File: src/rtl/stage_rounds.sv
// ============================================================================
//  Module   : stage_rounds
//  Purpose  : Multi-round shift/add cipher stage. A WIDTH-bit word is loaded
//             and each start runs ROUNDS rounds of
//                 work <= (work << amt) + ADD_CONST
//             where amt = key_lat[KEY_W-1:2] + round, taken mod WIDTH.
//             The result goes to stg_out with a one-cycle done pulse.
//             The work register keeps the result, so back-to-back starts
//             chain runs.
//  Options  : define STAGE_ROTATE_EN to rotate left instead of shifting left
//             with zero fill. Timing and handshake are the same either way.
//  Revision : 1.0  initial multi-round release
// ============================================================================
`default_nettype none

module stage_rounds #(
    parameter int WIDTH     = 16,  // data width, power of two, >= 8
    parameter int ROUNDS    = 4,   // rounds per start, 1..255
    parameter int KEY_W     = 5,   // key width, >= 3
    parameter int ADD_CONST = 3    // per-round additive constant
) (
    input  logic             clk1,
    input  logic             rst,         // synchronous, active low
    input  logic [KEY_W-1:0] key_bits,
    input  logic [WIDTH-1:0] input_data,
    input  logic             ld,
    input  logic             start,
    output logic             busy,
    output logic             done,
    output logic [WIDTH-1:0] stg_out
);

    // ------------------------------------------------------------------------
    // Derived sizes
    // ------------------------------------------------------------------------
    localparam int AMT_W  = $clog2(WIDTH);   // shift amount wraps mod WIDTH
    localparam int BASE_W = KEY_W - 2;       // key field that forms the base shift
    localparam int CTR_W  = 8;               // holds round indices up to 254

    // The sum is built wide enough that no operand is truncated before the
    // final mod-WIDTH reduction.
    localparam int MAX_AB = (BASE_W > CTR_W) ? BASE_W : CTR_W;
    localparam int SUM_W  = ((MAX_AB > AMT_W) ? MAX_AB : AMT_W) + 1;

    localparam logic [CTR_W-1:0] LAST_ROUND = CTR_W'(ROUNDS - 1);
    localparam logic [WIDTH-1:0] ADD_VAL    = WIDTH'(ADD_CONST);

    // ------------------------------------------------------------------------
    // State
    // ------------------------------------------------------------------------
    typedef enum logic [1:0] {
        S_IDLE   = 2'd0,
        S_LOADED = 2'd1,
        S_RUN    = 2'd2,
        S_DONE   = 2'd3
    } state_t;

    state_t              state;
    logic [WIDTH-1:0]    work;
    logic [CTR_W-1:0]    round_ctr;
    logic [BASE_W-1:0]   key_lat;

    // The two low key bits take no part in the shift amount.
    logic                unused_key_low;
    assign unused_key_low = ^key_bits[1:0];

    // ------------------------------------------------------------------------
    // Round datapath
    // ------------------------------------------------------------------------
    logic [SUM_W-1:0]    amt_sum;
    logic [AMT_W-1:0]    amt;
    logic [WIDTH-1:0]    moved;
    logic [WIDTH-1:0]    round_result;

    // Shift amount for the current round: base from the latched key plus the
    // round index, wrapped to the data width.
    always_comb begin
        amt_sum = SUM_W'(key_lat) + SUM_W'(round_ctr);
        amt     = amt_sum[AMT_W-1:0];
    end

`ifdef STAGE_ROTATE_EN
    logic [2*WIDTH-1:0]  rot_dbl;

    // Rotate left: shifting a doubled copy brings the bits that leave the top
    // back in at the bottom of the upper half.
    always_comb begin
        rot_dbl = {work, work} << amt;
        moved   = rot_dbl[2*WIDTH-1:WIDTH];
    end
`else
    // Logical shift left with zero fill.
    always_comb begin
        moved = work << amt;
    end
`endif

    // Add the round constant; the carry out of the top bit is discarded.
    always_comb begin
        round_result = moved + ADD_VAL;
    end

    // ------------------------------------------------------------------------
    // Control FSM with registered busy/done/stg_out
    // ------------------------------------------------------------------------
    // One round per edge while running. ld has priority over start, and both
    // are ignored in RUN. A reset during RUN abandons the run without a done.
    always_ff @(posedge clk1) begin
        if (!rst) begin
            state     <= S_IDLE;
            work      <= '0;
            round_ctr <= '0;
            key_lat   <= '0;
            busy      <= 1'b0;
            done      <= 1'b0;
            stg_out   <= '0;
        end else begin
            done <= 1'b0;
            case (state)
                S_IDLE: begin
                    if (ld) begin
                        work  <= input_data;
                        state <= S_LOADED;
                    end
                end

                S_LOADED, S_DONE: begin
                    if (ld) begin
                        work  <= input_data;
                        state <= S_LOADED;
                    end else if (start) begin
                        key_lat   <= key_bits[KEY_W-1:2];
                        round_ctr <= '0;
                        busy      <= 1'b1;
                        state     <= S_RUN;
                    end
                end

                S_RUN: begin
                    work <= round_result;
                    if (round_ctr == LAST_ROUND) begin
                        stg_out <= round_result;
                        done    <= 1'b1;
                        busy    <= 1'b0;
                        state   <= S_DONE;
                    end else begin
                        round_ctr <= round_ctr + CTR_W'(1);
                    end
                end

                default: begin
                    busy  <= 1'b0;
                    state <= S_IDLE;
                end
            endcase
        end
    end

endmodule

`default_nettype wire
File: config.mk
export PLATFORM = asap7
export DESIGN_NAME = stage_rounds
export DESIGN_NICKNAME = d
export VERILOG_FILES = /design/src/rtl/stage_rounds.sv
export SDC_FILE = /design/constraint.sdc
export NUM_CORES = 1
export LEC_CHECK = 0
export BUFFER_PORTS_ARGS = -buffer_cell BUFx2_ASAP7_75t_R
export CORE_MARGIN = 1
export CORE_UTILIZATION = 45
export CORNER = TC
export CTS_BUF_LIST = BUFx2_ASAP7_75t_R
export DETAILED_ROUTE_END_ITERATION = 6
export PLACE_DENSITY = 0.64
export SYNTH_ARGS = -nofsm -noshare
export SYNTH_HDL_FRONTEND = slang
export SYNTH_SLANG_ARGS = --single-unit
File: constraint.sdc
# times in ps, capacitances in fF
create_clock -name clk1 -period 530 [get_ports clk1]
set_clock_uncertainty 20 [all_clocks]
set_input_delay 159 -clock clk1 [delete_from_list [all_inputs] [get_ports clk1]]
set_output_delay 159 -clock clk1 [all_outputs]
set_load 2 [all_outputs]
# After elaboration in Yosys (flattened, before gate mapping)
# Index checks and enable logic that the tools add are counted.
# word_totals
word_cells	49
ff_bits	47
inputBits	25
output_inout_bits	18
# classes
n_mux	16
n_eq_ne	11
n_shift	1
add_sub_neg	3
reduce_logical	10
bitwise_logic	1
# op_table
operator	count
$pmux W16 S2	1
$mux W8	3
$add A16 B2 Y16 const B	1
$mux W16	1
$pmux W8 S2	1
$shl A16 B4 Y16	1
$ne A2 B2 Y1 const B	5
$add A8 B1 Y8 const B	1
$eq A8 B2 Y1 const B	1
$mux W2	4
$reduce_and A4 Y1	2
$pmux W2 S3	1
$reduce_and A3 Y1	2
$add A3 B4 Y4	1
$eq A2 B2 Y1 const B	2
$mux W1	4
$reduce_and A2 Y1	2
$ne A3 B3 Y1 const B	1
$reduce_or A3 Y1	1
$eq A2 B1 Y1 const B	1
$logic_not A2 Y1	1
$ne A2 B1 Y1 const B	1
$pmux W1 S2	1
$reduce_bool A2 Y1	1
2 further kinds	2

# Logic depth before layout (Yosys ltp)
# Gate-level depths: netlist of run 1.
# logic_depth
ltp_word	4
depth_mapped	13

# Worst setup path before layout of run 1
# Ideal clock, no wire load.
# synth_path
kind	flip-flop to flip-flop
startpoint	reg key_lat[0]
endpoint	reg work[12]
n_path_buf	2
period_less_slack_ps	502.3
t_arrival_ps	475.5
path_stages_with_launch	13
setup_slack_ps	27.7
path_cell_list	DFFHQNx1 OR2x2 FAx1 BUFx2 INVx1 AND3x2 OA21x2 BUFx3 AND4x1 AND4x2 AND4x1 XNOR2x2 OA211x2
# synth_between
elab_chain_len	4
# synth_lines
element	line	source
start: declaration	61	logic [BASE_W-1:0] key_lat;
start signal: assignment	132	key_lat <= key_bits[KEY_W-1:2];
$add A3 B4 Y4	78	amt_sum = SUM_W'(key_lat) + SUM_W'(round_ctr);
$shl A16 B4 Y16	94	moved = work << amt;
$add A16 B2 Y16	100	round_result = moved + ADD_VAL;
$pmux W16 S2	119	case (state)
end signal: assignment	122	work <= input_data;
end signal: assignment	129	work <= input_data;
end signal: assignment	140	work <= round_result;
end: declaration	59	logic [WIDTH-1:0] work;
# No other way between the ends.
# A chain may end at the register's enable or synchronous reset.

# Worst setup path in the final report of run 1
# layout_path
startpoint	reg key_lat[1]
endpoint	reg stg_out[14]
# layout_between
elab_chain_len	3
# layout_lines
element	line	source
$add A3 B4 Y4	78	
$shl A16 B4 Y16	94	
$add A16 B2 Y16	100	
end signal: assignment	142	stg_out <= round_result;
end: declaration	30	output logic [WIDTH-1:0] stg_out
# No other way between the ends.

==> metrics.txt, run 1 <==
# TYPE chip_impl_metric gauge
chip_impl_info{name="outcome",value="finished, final reports clean"} 1
chip_impl_metric{name="postCtsResizedCells",unit=""} 0
chip_impl_metric{name="finalSetupViolations",unit=""} 0
chip_impl_metric{name="growth_of_design_area_from_synthesis_to_finish",unit="%"} 8.81
chip_impl_metric{name="design.final.nets",unit=""} 502
chip_impl_metric{name="gp_congestion",unit=""} 0.541
chip_impl_metric{name="synth.cell_area",unit="um^2"} 54.1
chip_impl_metric{name="finalNonFillerCells",unit=""} 557
chip_impl_metric{name="core_area",unit="um^2"} 118
chip_impl_info{name="main_combinational_cell_family_by_area_after_synthesis",value="simple AND/OR/NAND/NOR gates"} 1
chip_impl_metric{name="syn-num-nets",unit=""} 475
chip_impl_metric{name="post_synth_xor_area_fraction",unit=""} 0.0601
chip_impl_metric{name="tightest_slew",unit="ps"} 136
chip_impl_metric{name="pre_cts_slack",unit="ps"} 28.7
chip_impl_metric{name="share_of_async_settable_or_async_resettable_flops_after_synthesis",unit=""} 0
chip_impl_metric{name="route.detailed.drc",unit=""} 0
chip_impl_metric{name="cts.sink_count",unit=""} 47
chip_impl_metric{name="timing.critical_path.required",unit="ps"} 556
chip_impl_info{name="cts_tree",value="done"} 1
chip_impl_metric{name="fin_worst_hold_slack",unit="ps"} 38.9
chip_impl_metric{name="diodes",unit=""} 0
chip_impl_metric{name="period_minus_slack",unit="ps"} 511
chip_impl_metric{name="route.antenna.remaining_nets",unit=""} 0
chip_impl_metric{name="slew_viol_final",unit=""} 0
chip_impl_metric{name="post_cts_hold_buffer_count",unit=""} 0
chip_impl_metric{name="post_synthesis_simple_gate_area_fraction",unit=""} 0.316
chip_impl_info{name="grt_setup_unrepaired",value="no"} 1
chip_impl_metric{name="post_synthesis_cell_type_count",unit=""} 37
chip_impl_metric{name="ioPinCount",unit=""} 43
chip_impl_info{name="critical_path.cell_chain",value="FAx1, BUFx10, INVx1, BUFx3, AND3x1, OR4x1, AND2x2, OA31x2, OR3x1, NOR2x1, AO221x1"} 1
chip_impl_metric{name="worst_slack",unit="ps"} 18.9
chip_impl_info{name="timing.critical_path.from_type",value="register"} 1
chip_impl_info{name="worstSetupEndpointType",value="register"} 1
chip_impl_metric{name="synth_compound_area_frac",unit=""} 0.283
chip_impl_metric{name="placement.io_buffers",unit=""} 40
chip_impl_metric{name="placement_rows",unit=""} 40
chip_impl_metric{name="cap_viol_max_count",unit=""} 0
chip_impl_metric{name="wl",unit="um"} 1140
chip_impl_info{name="critPathSlowestCell",value="DFFHQNx1_ASAP7_75t_R"} 1
chip_impl_metric{name="tritoncts.num_buffers",unit=""} 5
chip_impl_metric{name="grt.total_usage",unit=""} 0.0827
chip_impl_metric{name="clk_path_buf_depth",unit=""} 2
chip_impl_metric{name="placed_cells",unit=""} 549
chip_impl_metric{name="dp_hpwl",unit="um"} 853
chip_impl_metric{name="yosysWarnings",unit=""} 1
chip_impl_metric{name="timing.max_slew.rel_slack",unit=""} 0.575
chip_impl_metric{name="synth_adder_area_share",unit=""} 0.00377
chip_impl_metric{name="drt_pass1_iterations",unit=""} 4
chip_impl_metric{name="clk_transition_reported_paths",unit="ps"} 50
chip_impl_metric{name="fp.dieArea",unit="um^2"} 168
chip_impl_metric{name="number_of_buffers_added_for_setup_after_cts",unit=""} 0
chip_impl_metric{name="report.power.total",unit="mW"} 0.287
chip_impl_metric{name="final_min_period_over_clock_period",unit=""} 0.964
chip_impl_metric{name="setup_tns",unit="ps"} 0
chip_impl_metric{name="synth-seq-cells",unit=""} 47
chip_impl_metric{name="drive_gt1_frac",unit=""} 0.411
chip_impl_metric{name="power_density",unit="nW/um^2"} 4870
chip_impl_metric{name="critPathArrivalTime",unit="ps"} 537
chip_impl_metric{name="detail_route.iter0.violations",unit=""} 95
chip_impl_metric{name="clk_latency",unit="ps"} 61
chip_impl_metric{name="vias",unit=""} 4039
chip_impl_metric{name="cts_max_level",unit=""} 2
chip_impl_metric{name="floorplan.die.height",unit="um"} 13.0
chip_impl_info{name="min-delay-path-class",value="reg -> reg"} 1
chip_impl_metric{name="path_max_fanout",unit=""} 33
chip_impl_metric{name="fillerInstances",unit=""} 646
chip_impl_metric{name="cpPeakStageDelay",unit="ps"} 80
chip_impl_metric{name="synth-seq-area-share",unit=""} 0.253
chip_impl_metric{name="die_boundary_width",unit="um"} 13.0
chip_impl_metric{name="power_leakage",unit="nW"} 54.0
chip_impl_metric{name="vias_per_cell",unit=""} 7.25
chip_impl_metric{name="synth_cells",unit=""} 449
chip_impl_metric{name="overflow",unit=""} 0
chip_impl_metric{name="finished_layout_cell_area",unit="um^2"} 58.9
chip_impl_metric{name="grt_pass1_wl",unit="um"} 1800
chip_impl_metric{name="fin_util",unit=""} 0.500
chip_impl_info{name="worstSetupPathType",value="reg -> reg"} 1
chip_impl_metric{name="irDropWorstVdd",unit="mV"} 2.31
chip_impl_info{name="synth_flop_cell",value="DFFHQNx1_ASAP7_75t_R"} 1
chip_impl_metric{name="largest_net_degree_at_the_start_of_global_routing",unit=""} 34
chip_impl_metric{name="initial_cell_density_of_the_core",unit=""} 0.459
chip_impl_metric{name="postPlaceCellArea",unit="um^2"} 58.0
chip_impl_metric{name="fmax",unit="MHz"} 1960
chip_impl_metric{name="hold_violations",unit=""} 0
chip_impl_metric{name="grt_pass1_vias",unit=""} 3763
chip_impl_metric{name="post_drt_wl_per_cell",unit="um"} 2.04
chip_impl_metric{name="avgSynthCellArea",unit="um^2"} 0.120
chip_impl_info{name="clockRootBuffer",value="BUFx2_ASAP7_75t_R"} 1
-- kinds of logic (layout without fill, tap and decap cells) --
family          after synthesis  after routing
flops                        47             47
fa+ha+maj                     1              1
xor+xnor                     20             20
compound gates              130            130
buf+inv                      77            105
simple gates                174            174
-- layout by cell type, fill, tap and decap left out, types with 10 or more instances in the layout --
| cell | synthesis | final |
|---|---|---|
| AND2x2_ASAP7_75t_R | 32 | 32 |
| AND3x1_ASAP7_75t_R | 29 | 29 |
| AO21x1_ASAP7_75t_R | 36 | 36 |
| BUFx2_ASAP7_75t_R | 29 | 45 |
| BUFx3_ASAP7_75t_R | 2 | 12 |
| DFFHQNx1_ASAP7_75t_R | 47 | 47 |
| INVx1_ASAP7_75t_R | 44 | 44 |
| NAND2x1_ASAP7_75t_R | 28 | 28 |
| NOR2x1_ASAP7_75t_R | 11 | 11 |
| OA211x2_ASAP7_75t_R | 49 | 49 |
| OA21x2_ASAP7_75t_R | 15 | 15 |
| OAI21x1_ASAP7_75t_R | 10 | 10 |
| OR3x1_ASAP7_75t_R | 27 | 27 |
| OR4x1_ASAP7_75t_R | 12 | 12 |
| XNOR2x2_ASAP7_75t_R | 10 | 10 |
-- layout make-up --
type                            instances  area (um^2)  area share
Timing Repair Buffer                   53         4.17      0.0708
Sequential cell                        47         13.7       0.233
Inverter                               44         1.92      0.0327
Tap cell                               80         2.33      0.0396
Multi-Input combinational cell        325         35.9       0.610
Clock inverter                          3        0.481     0.00817
Clock buffer                            5        0.365     0.00619
-- path summary, 6_finish.rpt --
check	cells after the start	slack, ps	endpoint	start
max	11	19	stg_out[14]	key_lat[1]
min	1	39	busy	busy
max reg2reg	11	19	stg_out[14]	key_lat[1]
min reg2reg	1	39	busy	busy
-- sequential cells by signal, summed over array words and instances, names as in the netlist --
name	cells
work	16
stg_out	16
busy	1
round_ctr	8
key_lat	3
done	1
state	2
-- cell usage after synthesis, drive strengths merged, types with 3 or more instances --
library cell	instances	area share
OA211	49	0.11
DFFHQN	47	0.25
INV	44	0.036
AO21	36	0.058
AND2	33	0.054
BUF	33	0.048
AND3	30	0.049
NAND2	28	0.045
OR3	27	0.044
OA21	15	0.028
XNOR2	13	0.039
OR4	12	0.023
NOR2	11	0.018
NAND3	10	0.032
OAI21	10	0.022
AND4	9	0.017
XOR2	7	0.021
OR2	6	0.0097
AO31	5	0.022
NOR3	5	0.015
AOI21	4	0.0086
OA31	4	0.016
AOI211	3	0.0097
-- power by group --
part | total, mW | leakage [nW] | switching, mW | internal (mW)
Combinational | 0.120 | 42.9 | 0.0598 | 0.0605
Clock | 0.0515 | 0.662 | 0.0385 | 0.0130
Sequential | 0.115 | 10.4 | 0.00519 | 0.110
Total | 0.287 | 54.0 | 0.104 | 0.183
-- worst max-delay path: cells and delay by family, from the launching register on --
kind / cells / cell delay, ps
buffers and inverters: 3 / 92
AO/OA/AOI/OAI: 2 / 66
AND/OR/NAND/NOR: 5 / 166
flip-flops: 1 / 80
adder cells (fa/ha/maj): 1 / 62
-- per-layer routing --
layer | wire length [um] | up-vias | global-route usage | part of all wire
M4 | 79 | 23 | 0.0211 | 0.070
M1 | - | 1636 | - | -
M6 | 0 | 0 | 0 | 0
M5 | 13 | 0 | 0.00890 | 0.011
M3 | 593 | 176 | 0.179 | 0.52
M7 | 0 | - | 0 | 0
M2 | 448 | 2204 | 0.191 | 0.39
(Power assumes the default switching activity.)
==> inputs of run 2 (changes only) <==
--- a/config.mk
+++ b/config.mk
@@ -7,11 +7,11 @@
 export LEC_CHECK = 0
 export BUFFER_PORTS_ARGS = -buffer_cell BUFx2_ASAP7_75t_R
 export CORE_MARGIN = 1
-export CORE_UTILIZATION = 45
+export CORE_UTILIZATION = 30
 export CORNER = TC
 export CTS_BUF_LIST = BUFx2_ASAP7_75t_R
 export DETAILED_ROUTE_END_ITERATION = 6
-export PLACE_DENSITY = 0.64
+export PLACE_DENSITY = 0.47
 export SYNTH_ARGS = -nofsm -noshare
 export SYNTH_HDL_FRONTEND = slang
 export SYNTH_SLANG_ARGS = --single-unit
==> metrics.txt, run 2 (synthesized netlist as in run 1, its figures left out) <==
# TYPE chip_impl_metric gauge
chip_impl_info{name="routed.top_layer",value="M5"} 1
chip_impl_metric{name="floorplan.die.height",unit="um"} 15.4
chip_impl_info{name="clockRootBuffer",value="BUFx2_ASAP7_75t_R"} 1
chip_impl_metric{name="vias_per_cell",unit=""} 7.15
chip_impl_metric{name="cap_viol_max_count",unit=""} 0
chip_impl_metric{name="largest_net_degree_at_the_start_of_global_routing",unit=""} 34
chip_impl_metric{name="dp_hpwl",unit="um"} 945
chip_impl_info{name="highest_count_cells_in_the_layout_ignoring_fill_and_taps",value="OA211x2_ASAP7_75t_R (49), DFFHQNx1_ASAP7_75t_R (47), BUFx2_ASAP7_75t_R (45)"} 1
chip_impl_metric{name="core_area",unit="um^2"} 177
chip_impl_info{name="min-delay-path-class",value="reg -> reg"} 1
chip_impl_metric{name="cts_max_level",unit=""} 2
chip_impl_metric{name="placement.io_buffers",unit=""} 40
chip_impl_metric{name="grt_pass1_wl",unit="um"} 1960
chip_impl_metric{name="period_minus_slack",unit="ps"} 505
chip_impl_metric{name="tightest_slew",unit="ps"} 147
chip_impl_metric{name="finalNonFillerCells",unit=""} 577
chip_impl_metric{name="cts.sink_count",unit=""} 47
chip_impl_metric{name="final_min_period_over_clock_period",unit=""} 0.953
chip_impl_metric{name="placement_rows",unit=""} 49
chip_impl_metric{name="power_density",unit="nW/um^2"} 4830
chip_impl_metric{name="number_of_buffers_added_for_setup_after_cts",unit=""} 0
chip_impl_metric{name="drt_pass1_iterations",unit=""} 4
chip_impl_info{name="timing.critical_path.from_type",value="register"} 1
chip_impl_info{name="layout_top_registers",value="stg_out x16, work x16, round_ctr x8"} 1
chip_impl_metric{name="die_boundary_width",unit="um"} 15.4
chip_impl_metric{name="wl",unit="um"} 1250
chip_impl_metric{name="irDropWorstVdd",unit="mV"} 1.22
chip_impl_metric{name="power_leakage",unit="nW"} 54.3
chip_impl_metric{name="critPathArrivalTime",unit="ps"} 531
chip_impl_info{name="layout_commonest_cell",value="OA211x2_ASAP7_75t_R"} 1
chip_impl_metric{name="route.antenna.remaining_nets",unit=""} 0
chip_impl_info{name="worstSetupPathType",value="reg -> reg"} 1
chip_impl_metric{name="seq_area",unit="um^2"} 13.7
chip_impl_metric{name="setup_tns",unit="ps"} 0
chip_impl_metric{name="dr_wl_m4",unit="um"} 67
chip_impl_metric{name="area_occupied_by_multi_input_gates",unit="um^2"} 35.9
chip_impl_metric{name="ioPinCount",unit=""} 43
chip_impl_metric{name="diodes",unit=""} 0
chip_impl_metric{name="growth_of_design_area_from_synthesis_to_finish",unit="%"} 9.65
chip_impl_metric{name="path_max_fanout",unit=""} 33
chip_impl_metric{name="slew_viol_final",unit=""} 0
chip_impl_metric{name="vias",unit=""} 4125
chip_impl_info{name="outcome",value="finished, final reports clean"} 1
chip_impl_metric{name="timing.max_slew.rel_slack",unit=""} 0.541
chip_impl_info{name="grt_setup_unrepaired",value="no"} 1
chip_impl_metric{name="postCtsResizedCells",unit=""} 0
chip_impl_metric{name="clk_latency",unit="ps"} 60
chip_impl_metric{name="route.detailed.drc",unit=""} 0
chip_impl_metric{name="fmax",unit="MHz"} 1980
chip_impl_metric{name="clk_path_buf_depth",unit=""} 2
chip_impl_metric{name="hold_violations",unit=""} 0
chip_impl_metric{name="cpPeakStageDelay",unit="ps"} 81
chip_impl_metric{name="post_drt_wl_per_cell",unit="um"} 2.17
chip_impl_metric{name="clk_transition_reported_paths",unit="ps"} 50
chip_impl_info{name="critical_path.cell_chain",value="FAx1, BUFx10, INVx1, BUFx3, AND3x1, OR4x1, AND2x2, OA31x2, OR3x1, NOR2x1, AO221x1"} 1
chip_impl_metric{name="drive_gt1_frac",unit=""} 0.413
chip_impl_metric{name="placed_cells",unit=""} 569
chip_impl_metric{name="detail_route.iter0.violations",unit=""} 74
chip_impl_metric{name="wl_m3",unit="um"} 627
chip_impl_metric{name="post_cts_hold_buffer_count",unit=""} 0
chip_impl_metric{name="overflow",unit=""} 0
chip_impl_metric{name="grt.total_usage",unit=""} 0.0624
chip_impl_metric{name="gp_congestion",unit=""} 0.557
chip_impl_metric{name="grt_pass1_vias",unit=""} 3723
chip_impl_metric{name="fp.dieArea",unit="um^2"} 238
chip_impl_info{name="worstSetupEndpointType",value="register"} 1
chip_impl_metric{name="finalSetupViolations",unit=""} 0
chip_impl_metric{name="tritoncts.num_buffers",unit=""} 5
chip_impl_metric{name="design.final.nets",unit=""} 504
chip_impl_info{name="critPathSlowestCell",value="DFFHQNx1_ASAP7_75t_R"} 1
chip_impl_metric{name="initial_cell_density_of_the_core",unit=""} 0.305
chip_impl_metric{name="wl_m2",unit="um"} 540
chip_impl_metric{name="fillerInstances",unit=""} 871
chip_impl_info{name="cts_tree",value="done"} 1
chip_impl_metric{name="timing.critical_path.required",unit="ps"} 556
-- run 2: changes by cell type in the layout (fill, tap and decap cells not counted), sizes merged --
cell	delta
BUF	+2
CKINVDC	-1
INV	+1
-- run 2: layer usage --
layer | global-route usage | vias to the layer above
M4 | 0.0137 | 21
M6 | 0 | 0
M1 | - | 1641
M2 | 0.146 | 2301
M5 | 0.00830 | 0
M3 | 0.132 | 162
M7 | 0 | -
-- run 2: power breakdown --
group | internal [mW] | switching [mW] | total (mW)
combinational | 0.0609 | 0.0604 | 0.121
clock | 0.0123 | 0.0380 | 0.0503
sequential | 0.110 | 0.00531 | 0.115
-- run 2: worst paths after layout --
| check | cells past startpoint | startpoint | endpoint | slack, ps |
|---|---|---|---|---|
| worst max register to register | 11 | key_lat[1] | stg_out[14] | 25 |
| worst min register to register | 1 | busy | busy | 39 |
| worst max-delay path | 11 | key_lat[1] | stg_out[14] | 25 |
| worst min-delay path | 1 | busy | busy | 39 |
-- run 2: worst max-delay path, delay by kind of cell, from the launching register on --
kind,cells,cell delay [ps]
adder cells (fa/ha/maj),1,62
buffers and inverters,3,89
AO/OA/AOI/OAI,2,65
flip-flops,1,81
AND/OR/NAND/NOR,5,167
-- run 2: final cells by class --
class                   count  share of cell area
clock buffers               5             0.00615
clock inverters             3             0.00393
inverters                  44              0.0324
multi-input cells         325               0.605
flip-flops and latches     47               0.231
well taps                  98              0.0482
repair buffers             55              0.0733
-- run 2: stage by stage --
stage                     total power [mW]  worst slack, ps  area [um^2]  hold slack [ps]   util
final                                0.287             25.2         59.3             38.8  0.335
after global routing                 0.297             4.75         59.3             42.1  0.335
after CTS                            0.288             24.2         59.3             39.3  0.335
after detailed placement             0.241             30.7         58.7             39.3  0.331
after global placement               0.241             31.4         58.7             39.6  0.331
after floorplan                      0.227             27.7         54.1             36.6      -
==> inputs of run 3 (changes only) <==
--- a/config.mk
+++ b/config.mk
@@ -11,7 +11,6 @@
 export CORNER = TC
 export CTS_BUF_LIST = BUFx2_ASAP7_75t_R
 export DETAILED_ROUTE_END_ITERATION = 6
-export PLACE_DENSITY = 0.47
 export SYNTH_ARGS = -nofsm -noshare
 export SYNTH_HDL_FRONTEND = slang
 export SYNTH_SLANG_ARGS = --single-unit
==> metrics.txt, run 3 (synthesized netlist as in run 1, its figures left out) <==
# TYPE chip_impl_metric gauge
chip_impl_metric{name="clk_transition_reported_paths",unit="ps"} 49
chip_impl_metric{name="core_area",unit="um^2"} 177
chip_impl_metric{name="power_density",unit="nW/um^2"} 4790
chip_impl_info{name="grt_setup_unrepaired",value="no"} 1
chip_impl_info{name="worst_hold_startpoint",value="busy"} 1
chip_impl_metric{name="fillerInstances",unit=""} 839
chip_impl_info{name="cts_tree",value="done"} 1
chip_impl_metric{name="post_drt_wl_per_cell",unit="um"} 2.03
chip_impl_metric{name="dr_wl_m4",unit="um"} 64
chip_impl_metric{name="placement.io_buffers",unit=""} 40
chip_impl_metric{name="cts.sink_count",unit=""} 47
chip_impl_metric{name="clk_path_buf_depth",unit=""} 2
chip_impl_metric{name="drive_gt1_frac",unit=""} 0.416
chip_impl_info{name="worstSetupEndpointType",value="register"} 1
chip_impl_metric{name="final_min_period_over_clock_period",unit=""} 0.914
chip_impl_metric{name="worst_slack",unit="ps"} 45.6
chip_impl_metric{name="initial_cell_density_of_the_core",unit=""} 0.305
chip_impl_metric{name="period_minus_slack",unit="ps"} 484
chip_impl_metric{name="die_boundary_width",unit="um"} 15.4
chip_impl_info{name="worstSetupPathType",value="reg -> reg"} 1
chip_impl_metric{name="timing.max_slew.rel_slack",unit=""} 0.544
chip_impl_info{name="clockRootBuffer",value="BUFx2_ASAP7_75t_R"} 1
chip_impl_metric{name="overflow",unit=""} 0
chip_impl_info{name="highest_count_cells_in_the_layout_ignoring_fill_and_taps",value="OA211x2_ASAP7_75t_R (49), DFFHQNx1_ASAP7_75t_R (47), BUFx2_ASAP7_75t_R (45)"} 1
chip_impl_metric{name="timing.critical_path.required",unit="ps"} 570
chip_impl_metric{name="rrSetupSlack",unit="ps"} 46
chip_impl_metric{name="vias_per_cell",unit=""} 7.18
chip_impl_metric{name="fmax",unit="MHz"} 2060
chip_impl_metric{name="grt_pass1_wl",unit="um"} 1850
chip_impl_metric{name="gp_congestion",unit=""} 0.566
chip_impl_info{name="layout_commonest_cell",value="OA211x2_ASAP7_75t_R"} 1
chip_impl_metric{name="slew_viol_final",unit=""} 0
chip_impl_metric{name="cap_viol_max_count",unit=""} 0
chip_impl_metric{name="fp.dieArea",unit="um^2"} 238
chip_impl_metric{name="critPathArrivalTime",unit="ps"} 524
chip_impl_metric{name="drt_pass1_iterations",unit=""} 3
chip_impl_metric{name="cts_max_level",unit=""} 2
chip_impl_metric{name="detail_route.iter0.violations",unit=""} 69
chip_impl_info{name="layout_top_registers",value="stg_out x16, work x16, round_ctr x8"} 1
chip_impl_metric{name="growth_of_design_area_from_synthesis_to_finish",unit="%"} 9.86
chip_impl_info{name="r2r-start",value="key_lat[0]"} 1
chip_impl_metric{name="vias",unit=""} 4157
chip_impl_info{name="timing.critical_path.from",value="key_lat[0]"} 1
chip_impl_metric{name="wl_m3",unit="um"} 579
chip_impl_metric{name="clk_latency",unit="ps"} 61
chip_impl_metric{name="route.detailed.drc",unit=""} 0
chip_impl_metric{name="largest_net_degree_at_the_start_of_global_routing",unit=""} 31
chip_impl_metric{name="floorplan.die.height",unit="um"} 15.4
chip_impl_metric{name="path_max_fanout",unit=""} 12
chip_impl_metric{name="hold_violations",unit=""} 0
chip_impl_info{name="outcome",value="finished, final reports clean"} 1
chip_impl_metric{name="post_cts_hold_buffer_count",unit=""} 0
chip_impl_metric{name="grt_pass1_vias",unit=""} 3718
chip_impl_metric{name="diodes",unit=""} 0
chip_impl_metric{name="route.antenna.remaining_nets",unit=""} 0
chip_impl_metric{name="wl",unit="um"} 1170
chip_impl_metric{name="power_leakage",unit="nW"} 54.5
chip_impl_metric{name="ioPinCount",unit=""} 43
chip_impl_metric{name="tritoncts.num_buffers",unit=""} 5
chip_impl_metric{name="grt.total_usage",unit=""} 0.0581
chip_impl_metric{name="dp_hpwl",unit="um"} 887
chip_impl_info{name="timing.critical_path.from_type",value="register"} 1
chip_impl_metric{name="tightest_slew",unit="ps"} 146
chip_impl_metric{name="design.final.nets",unit=""} 506
chip_impl_metric{name="fin_worst_hold_slack",unit="ps"} 40.6
chip_impl_info{name="min-delay-path-class",value="reg -> reg"} 1
chip_impl_metric{name="pre_cts_slack",unit="ps"} -51.2
chip_impl_metric{name="finalSetupViolations",unit=""} 0
chip_impl_metric{name="wl_m2",unit="um"} 512
chip_impl_metric{name="irDropWorstVdd",unit="mV"} 1.35
chip_impl_metric{name="placement_rows",unit=""} 49
## run 3: path summary, 6_finish.rpt
| path | endpoint | cells past startpoint |
|---|---|---|
| setup / recovery | work[12] | 11 |
| hold / removal | busy | 1 |
| hold reg to reg | busy | 1 |
| setup reg to reg | work[12] | 11 |
## run 3: area by class of cell
type	count	area (um^2)	share of cell area
multi-input combinational	325	35.9	0.604
sequential	47	13.7	0.231
timing repair buffer	57	4.46	0.0751
inverter	44	1.92	0.0324
tap	98	2.86	0.0481
clock inverter	3	0.233	0.00393
clock buffer	5	0.365	0.00613
## run 3: what timing repair did
action | in CTS | in global routing
resized for setup | 0 | 0
setup buffers | 1 | 0
setup endpoints to repair | 22 | 0
## run 3: metal layers
metal,vias to the layer above,part of all wire,track usage
M1,1643,-,-
M2,2312,0.44,0.140
M3,181,0.49,0.118
M4,21,0.055,0.0150
M5,0,0.015,0.00644
M6,0,0,0
M7,-,0,0
## run 3: power breakdown
group | switching (mW) | internal (mW) | total (mW)
Sequential | 0.00515 | 0.110 | 0.115
Combinational | 0.0593 | 0.0607 | 0.120
Clock | 0.0376 | 0.0121 | 0.0496
Total | 0.102 | 0.182 | 0.285
## run 3: critical path, stage by stage (launching register included)
cell and delay (ps):
DFFHQNx1_ASAP7_75t_R 61, OR2x2_ASAP7_75t_R 29, FAx1_ASAP7_75t_R 29, XNOR2x1_ASAP7_75t_R 32, XNOR2x2_ASAP7_75t_R 36, BUFx3_ASAP7_75t_R 32
OA21x2_ASAP7_75t_R 40, AND4x1_ASAP7_75t_R 36, AND4x2_ASAP7_75t_R 52, AND4x1_ASAP7_75t_R 45, XNOR2x2_ASAP7_75t_R 38, OA211x2_ASAP7_75t_R 30
## run 3: stage by stage
stage,TNS (ps),cells,power [mW],utilization,area [um^2]
2_1_floorplan,0,449,0.227,-,54.1
3_3_place_gp,-467,570,0.238,0.332,58.7
3_5_place_dp,-575,570,0.239,0.332,58.7
4_1_cts,0,579,0.285,0.335,59.4
5_1_grt,0,579,0.294,0.335,59.4
6_report,0,579,0.285,0.335,59.4
